===== config.mk =====
export PLATFORM = asap7
export DESIGN_NAME = mem_access_ctrl
export DESIGN_NICKNAME = d
export VERILOG_FILES = /design/src/rtl/mem_access_pkg.sv /design/src/rtl/mem_load_ext.sv /design/src/rtl/mem_access_ctrl.sv
export SDC_FILE = /design/constraint.sdc
export NUM_CORES = 1
export LEC_CHECK = 0
export BUFFER_PORTS_ARGS = -buffer_cell BUFx4_ASAP7_75t_R
export CORE_MARGIN = 1
export CORE_UTILIZATION = 48
export CORNER = TC
export CTS_BUF_LIST = BUFx4_ASAP7_75t_R BUFx8_ASAP7_75t_R
export CTS_CLUSTER_DIAMETER = 50
export CTS_CLUSTER_SIZE = 28
export DETAILED_ROUTE_END_ITERATION = 10
export PLACE_DENSITY = 0.9
export SKIP_LAST_GASP = 1
export SYNTH_ARGS = -nofsm -noshare
export SYNTH_HDL_FRONTEND = slang
export SYNTH_SLANG_ARGS = --single-unit

===== constraint.sdc =====
# times in ps, capacitances in fF
create_clock -name clk -period 525 [get_ports clk]
set_input_delay 131.25 -clock clk [delete_from_list [all_inputs] [get_ports clk]]
set_output_delay 131.25 -clock clk [all_outputs]
set_load 3 [all_outputs]

===== src/rtl/mem_access_pkg.sv =====
// Shared definitions for the MEM stage: op encodings and op helpers.
// Used by mem_access_ctrl and mem_load_ext.
package mem_access_pkg;

  localparam logic [3:0] OP_NONE = 4'd0;
  localparam logic [3:0] OP_LW   = 4'd1;
  localparam logic [3:0] OP_LH   = 4'd2;
  localparam logic [3:0] OP_LHU  = 4'd3;
  localparam logic [3:0] OP_LB   = 4'd4;
  localparam logic [3:0] OP_LBU  = 4'd5;
  localparam logic [3:0] OP_SW   = 4'd6;
  localparam logic [3:0] OP_SH   = 4'd7;
  localparam logic [3:0] OP_SB   = 4'd8;

  typedef struct packed {
    logic        valid;
    logic        we;
    logic [4:0]  wreg;
    logic [31:0] data;
    logic [31:0] pc;
  } mem_wb_t;

  function automatic logic is_load(input logic [3:0] op);
    return (op >= OP_LW) && (op <= OP_LBU);
  endfunction

  function automatic logic is_store(input logic [3:0] op);
    return (op >= OP_SW) && (op <= OP_SB);
  endfunction

  function automatic logic is_aligned(
    input logic [3:0] op,
    input logic [1:0] lane
  );
    logic ok;
    case (op)
      OP_LW, OP_SW:         ok = (lane == 2'b00);
      OP_LH, OP_LHU, OP_SH: ok = ~lane[0];
      default:              ok = 1'b1;
    endcase
    return ok;
  endfunction

endpackage


===== src/rtl/mem_load_ext.sv =====
// Load data extraction: picks the byte/half lane from the read word
// and sign- or zero-extends it to 32 bits.
module mem_load_ext
  import mem_access_pkg::*;
(
  input  logic [3:0]  op,
  input  logic [1:0]  lane,
  input  logic [31:0] word,
  output logic [31:0] data
);

  logic [7:0]  byte_sel;
  logic [15:0] half_sel;

  always_comb begin
    byte_sel = word[{lane, 3'b000} +: 8];
    half_sel = lane[1] ? word[31:16] : word[15:0];
  end

  always_comb begin
    data = '0;
    case (op)
      OP_LW:   data = word;
      OP_LH:   data = {{16{half_sel[15]}}, half_sel};
      OP_LHU:  data = {16'h0, half_sel};
      OP_LB:   data = {{24{byte_sel[7]}}, byte_sel};
      OP_LBU:  data = {24'h0, byte_sel};
      default: data = '0;
    endcase
  end

endmodule


===== src/rtl/mem_access_ctrl.sv =====
// MEM stage: store merge into word writes, load extraction, MEM/WB register.
// Define MEM_ACCESS_TRACE_EN to print every data-memory write in simulation.
module mem_access_ctrl
  import mem_access_pkg::*;
#(
  parameter int ADDR_W = 32,
  parameter int DATA_W = 32
) (
  input  logic              clk,
  input  logic              rst,
  input  logic              valid_i,
  input  logic [3:0]        op_i,
  input  logic [ADDR_W-1:0] addr_i,
  input  logic [DATA_W-1:0] wdata_i,
  input  logic [DATA_W-1:0] alu_i,
  input  logic [4:0]        wreg_i,
  input  logic [ADDR_W-1:0] pc_i,
  input  logic              stall_i,
  input  logic              flush_i,
  output logic              dm_wr_o,
  output logic [ADDR_W-1:0] dm_addr_o,
  output logic [DATA_W-1:0] dm_wd_o,
  input  logic [DATA_W-1:0] dm_rd_i,
  output logic              wb_valid_o,
  output logic              wb_we_o,
  output logic [4:0]        wb_wreg_o,
  output logic [DATA_W-1:0] wb_data_o,
  output logic [ADDR_W-1:0] wb_pc_o,
  output logic              misalign_o
);

  logic [1:0]        lane;
  logic              live;
  logic              load;
  logic              store;
  logic              aligned;
  logic [DATA_W-1:0] ld_data;
  logic [DATA_W-1:0] wb_next;

  assign lane    = addr_i[1:0];
  assign live    = valid_i & ~flush_i & ~rst;
  assign load    = is_load(op_i);
  assign store   = is_store(op_i);
  assign aligned = is_aligned(op_i, lane);

  assign dm_addr_o = {addr_i[ADDR_W-1:2], 2'b00};
  assign dm_wr_o   = live & store & aligned & ~stall_i;

  // Merge against the word currently in memory (read-modify-write)
  always_comb begin
    dm_wd_o = dm_rd_i;
    case (op_i)
      OP_SW: dm_wd_o = wdata_i;
      OP_SH: begin
        if (lane[1]) dm_wd_o[31:16] = wdata_i[15:0];
        else         dm_wd_o[15:0]  = wdata_i[15:0];
      end
      OP_SB: dm_wd_o[{lane, 3'b000} +: 8] = wdata_i[7:0];
      default: dm_wd_o = dm_rd_i;
    endcase
  end

  mem_load_ext u_ext (
    .op   (op_i),
    .lane (lane),
    .word (dm_rd_i),
    .data (ld_data)
  );

  always_comb begin
    wb_next = '0;
    if (op_i == OP_NONE)     wb_next = alu_i;
    else if (load & aligned) wb_next = ld_data;
  end

  always_ff @(posedge clk) begin
    if (rst) begin
      wb_valid_o <= 1'b0;
      wb_we_o    <= 1'b0;
      wb_wreg_o  <= '0;
      wb_data_o  <= '0;
      wb_pc_o    <= '0;
      misalign_o <= 1'b0;
    end else begin
      misalign_o <= live & ~aligned & ~stall_i;
      if (!stall_i) begin
        wb_valid_o <= live;
        wb_we_o    <= live & (load | (op_i == OP_NONE))
                      & aligned & (wreg_i != 5'd0);
        wb_wreg_o  <= wreg_i;
        wb_data_o  <= wb_next;
        wb_pc_o    <= pc_i;
      end
    end
  end

`ifdef MEM_ACCESS_TRACE_EN
  always @(posedge clk) begin
    if (dm_wr_o)
      $display("%d@%h: *%h <= %h", $time, pc_i, addr_i, dm_wd_o);
  end
`else
`endif

endmodule

==> impl_metrics.sql <==
INSERT INTO impl_metrics (metric_group, metric, value, unit) VALUES
('placement', 'hpwl', '1724', 'um'),
('placement', 'post-place-ws', '17.64', 'ps'),
('global_routing', 'grt_overflow_total', '0', ''),
('clock_tree', 'number_of_clock_sinks_seen_by_cts', '72', ''),
('global_routing', 'grt_start_max_net_pins', '97', ''),
('power_and_ir_drop', 'p_per_area', '4478', 'mW/mm2'),
('timing', 'fin_hold_ws', '60.60', 'ps'),
('floorplanning', 'dieArea', '198.1', 'um2'),
('synthesis', 'syn-cell-area', '70.00', 'um2'),
('timing', 'worst_pin_slew', '186.7', 'ps'),
('cells_and_area', 'final.fill_count', '713', ''),
('clock_tree', 'cts-resized-gates', '0', ''),
('drt', 'wl_per_cell', '2.433', 'um'),
('cells_and_area', 'multiInputGateArea', '39.45', 'um2'),
('drt', 'antenna_violating_nets_post_route', '0', ''),
('timing', 'timing.max_slew.rel_slack', '41.66', '%'),
('floorplanning', 'core_region_area', '143.1', 'um2'),
('cells_and_area', 'post_route_cells_drive_above_1_share', '55.65', '%'),
('worst_setup_path', 'required', '394', 'ps'),
('job', 'drv.max_cap_violation_count', '0', ''),
('synthesis', 'postSynthCellCount', '600', ''),
('timing', 'max_freq', '1944', 'MHz'),
('clock_tree', 'clkSlewWorstSetupHoldPaths', '25', 'ps'),
('floorplanning', 'io_pins', '311', ''),
('clock_tree', 'clkLatencyLatePin', '64', 'ps'),
('hold_path', 'holdCritStartpoint', 'wb_data_o[20]', ''),
('worst_setup_path', 'cp-startpoint', 'op_i[1]', ''),
('power_and_ir_drop', 'cellLeakagePower', '90.54', 'nW'),
('synthesis', 'postSynth.asyncResetShare', '0', '%'),
('cells_and_area', 'fin_cells', '884', ''),
('clock_tree', 'root_buffer', 'BUFx4_ASAP7_75t_R', ''),
('timing', 'post-route-worst-setup-slack', '10.66', 'ps'),
('cells_and_area', 'diodes_inserted', '0', ''),
('drt', 'postRouteWirelength', '2151', 'um'),
('cells_and_area', 'layout_commonest_cell', 'BUFx4_ASAP7_75t_R', ''),
('worst_setup_path', 'start_kind', 'input pin', ''),
('global_routing', 'global_route.usage.total', '12.92', '%'),
('timing', 'fin_crit_sh', '97.97', '%'),
('timing', 'finalCriticalPeriod', '514.3', 'ps'),
('clock_tree', 'htree_num_levels', '3', ''),
('drt', 'dr_vias', '6685', ''),
('worst_setup_path', 'rr_startpoint', 'wb_pc_o[6]', ''),
('timing', 'fin_skew', '0', 'ps'),
('timing', 'setup-tns-final', '0', 'ps'),
('synthesis', 'synth_top_area_share', '29.99', '%'),
('floorplanning', 'fp.dieW', '14.08', 'um'),
('global_routing', 'grt_first_pass_wirelength', '3245', 'um'),
('synthesis', 'synth-seq-cells', '72', ''),
('clock_tree', 'cts_setup_buffers', '0', ''),
('timing', 'report.final.setup_viol', '0', ''),
('run_status', 'run_status', 'completed', ''),
('synthesis', 'synthesis.yosys.warnings', '1', ''),
('hold_path', 'hold_path.class', 'flop to flop', ''),
('worst_setup_path', 'critPathKind', 'input pin to primary output', ''),
('floorplanning', 'floorplan.rows', '44', ''),
('drt', 'initialDrtViolationCount', '190', ''),
('floorplanning', 'chipHeight', '14.08', 'um'),
('cells_and_area', 'nets', '965', ''),
('timing', 'hold_violations', '0', ''),
('power_and_ir_drop', 'vdd_ir_drop_max', '1616', 'uV'),
('placement', 'numPortBuffers', '248', ''),
('worst_setup_path', 'crit_path_max_fanout', '12', ''),
('clock_tree', 'postCtsHoldBufs', '0', ''),
('clock_tree', 'tritoncts', 'built', ''),
('timing', 'rsz0062_at_grt', 'no', ''),
('placement', 'place_inst', '868', ''),
('cells_and_area', 'syn_to_final_growth', '34.78', '%'),
('clock_tree', 'cts_made_buffers', '9', ''),
('floorplanning', 'initial_core_utilization', '48.93', '%'),
('timing', 'maxSlewViolCount', '0', ''),
('worst_setup_path', 'critPathCaptureType', 'primary output', '');
==> power breakdown <==
part / switching (mW) / total (mW) / internal, mW
logic: 0.0655 / 0.145 / 0.0798
clock network: 0.0627 / 0.103 / 0.0401
registers: 0.00347 / 0.174 / 0.171
total: 0.132 / 0.423 / 0.291
==> flip-flops by register name, indices dropped and copies added (netlist names) <==
signal      count
wb_data_o      32
wb_pc_o        32
wb_wreg_o       5
misalign_o      1
wb_valid_o      1
wb_we_o         1
==> cells by family after synthesis <==
kind of cell | Yosys count | synth area share [%]
DFF | 72 | 29.99
and+or+nand+nor | 144 | 18.20
buffers and inverters | 159 | 13.58
AOI/OAI and AO/OA | 224 | 38.16
other | 1 | 0.06249
==> routing by layer <==
layer	GRT usage [%]	vias up	wire [um]
M4	6.839	208	355
M1	-	2484	-
M6	0.2952	0	4
M2	26.19	3349	645
M3	25.12	632	986
M5	5.069	12	159
M7	0	-	0
==> path summary, 6_finish.rpt <==
check,end,slack [ps],cells past startpoint
setup / recovery,dm_wd_o[25],11,7
hold reg to reg,wb_data_o[20],61,1
hold / removal,wb_data_o[20],61,1
setup reg to reg,wb_pc_o[6],396,4
==> cell type report <==
type,instances,share of cell area (%)
Multi-Input combinational cell,368,41.82
Timing Repair Buffer,255,27.60
Sequential cell,72,22.25
Inverter,83,3.863
Tap cell,88,2.720
Clock buffer,10,1.082
Clock inverter,6,0.5718
Tie cell,2,0.09272
==> worst max-delay path, cell delays in order <==
cell and delay (ps):
BUFx4_ASAP7_75t_R 31, NOR2x1_ASAP7_75t_R 17, AND3x1_ASAP7_75t_R 33, AND3x1_ASAP7_75t_R 53
NOR2x1_ASAP7_75t_R 50, AO21x1_ASAP7_75t_R 34, BUFx4_ASAP7_75t_R 29
==> metrics by stage <==
| step | instance area (um2) | utilization, % |
|---|---|---|
| after floorplan | 70.04 | - |
| after global placement | 92.79 | 64.86 |
| after detailed placement | 92.79 | 64.86 |
| after CTS | 94.35 | 65.95 |
| after global routing | 94.35 | 65.95 |
| final | 94.35 | 65.95 |
==> synth_stat cells (all sizes together) (4+ instances only) <==
master,instances
AOI221,16
NAND2,19
OR2,41
DFFHQN,72
OR3,11
AO21,85
OA211,46
AO222,30
INV,83
AO22,4
BUF,76
AND2,37
NOR2,8
AOI21,18
AO32,10
AND3,25
OA21,13
No activity file was read; power rests on OpenSTA's default activity.
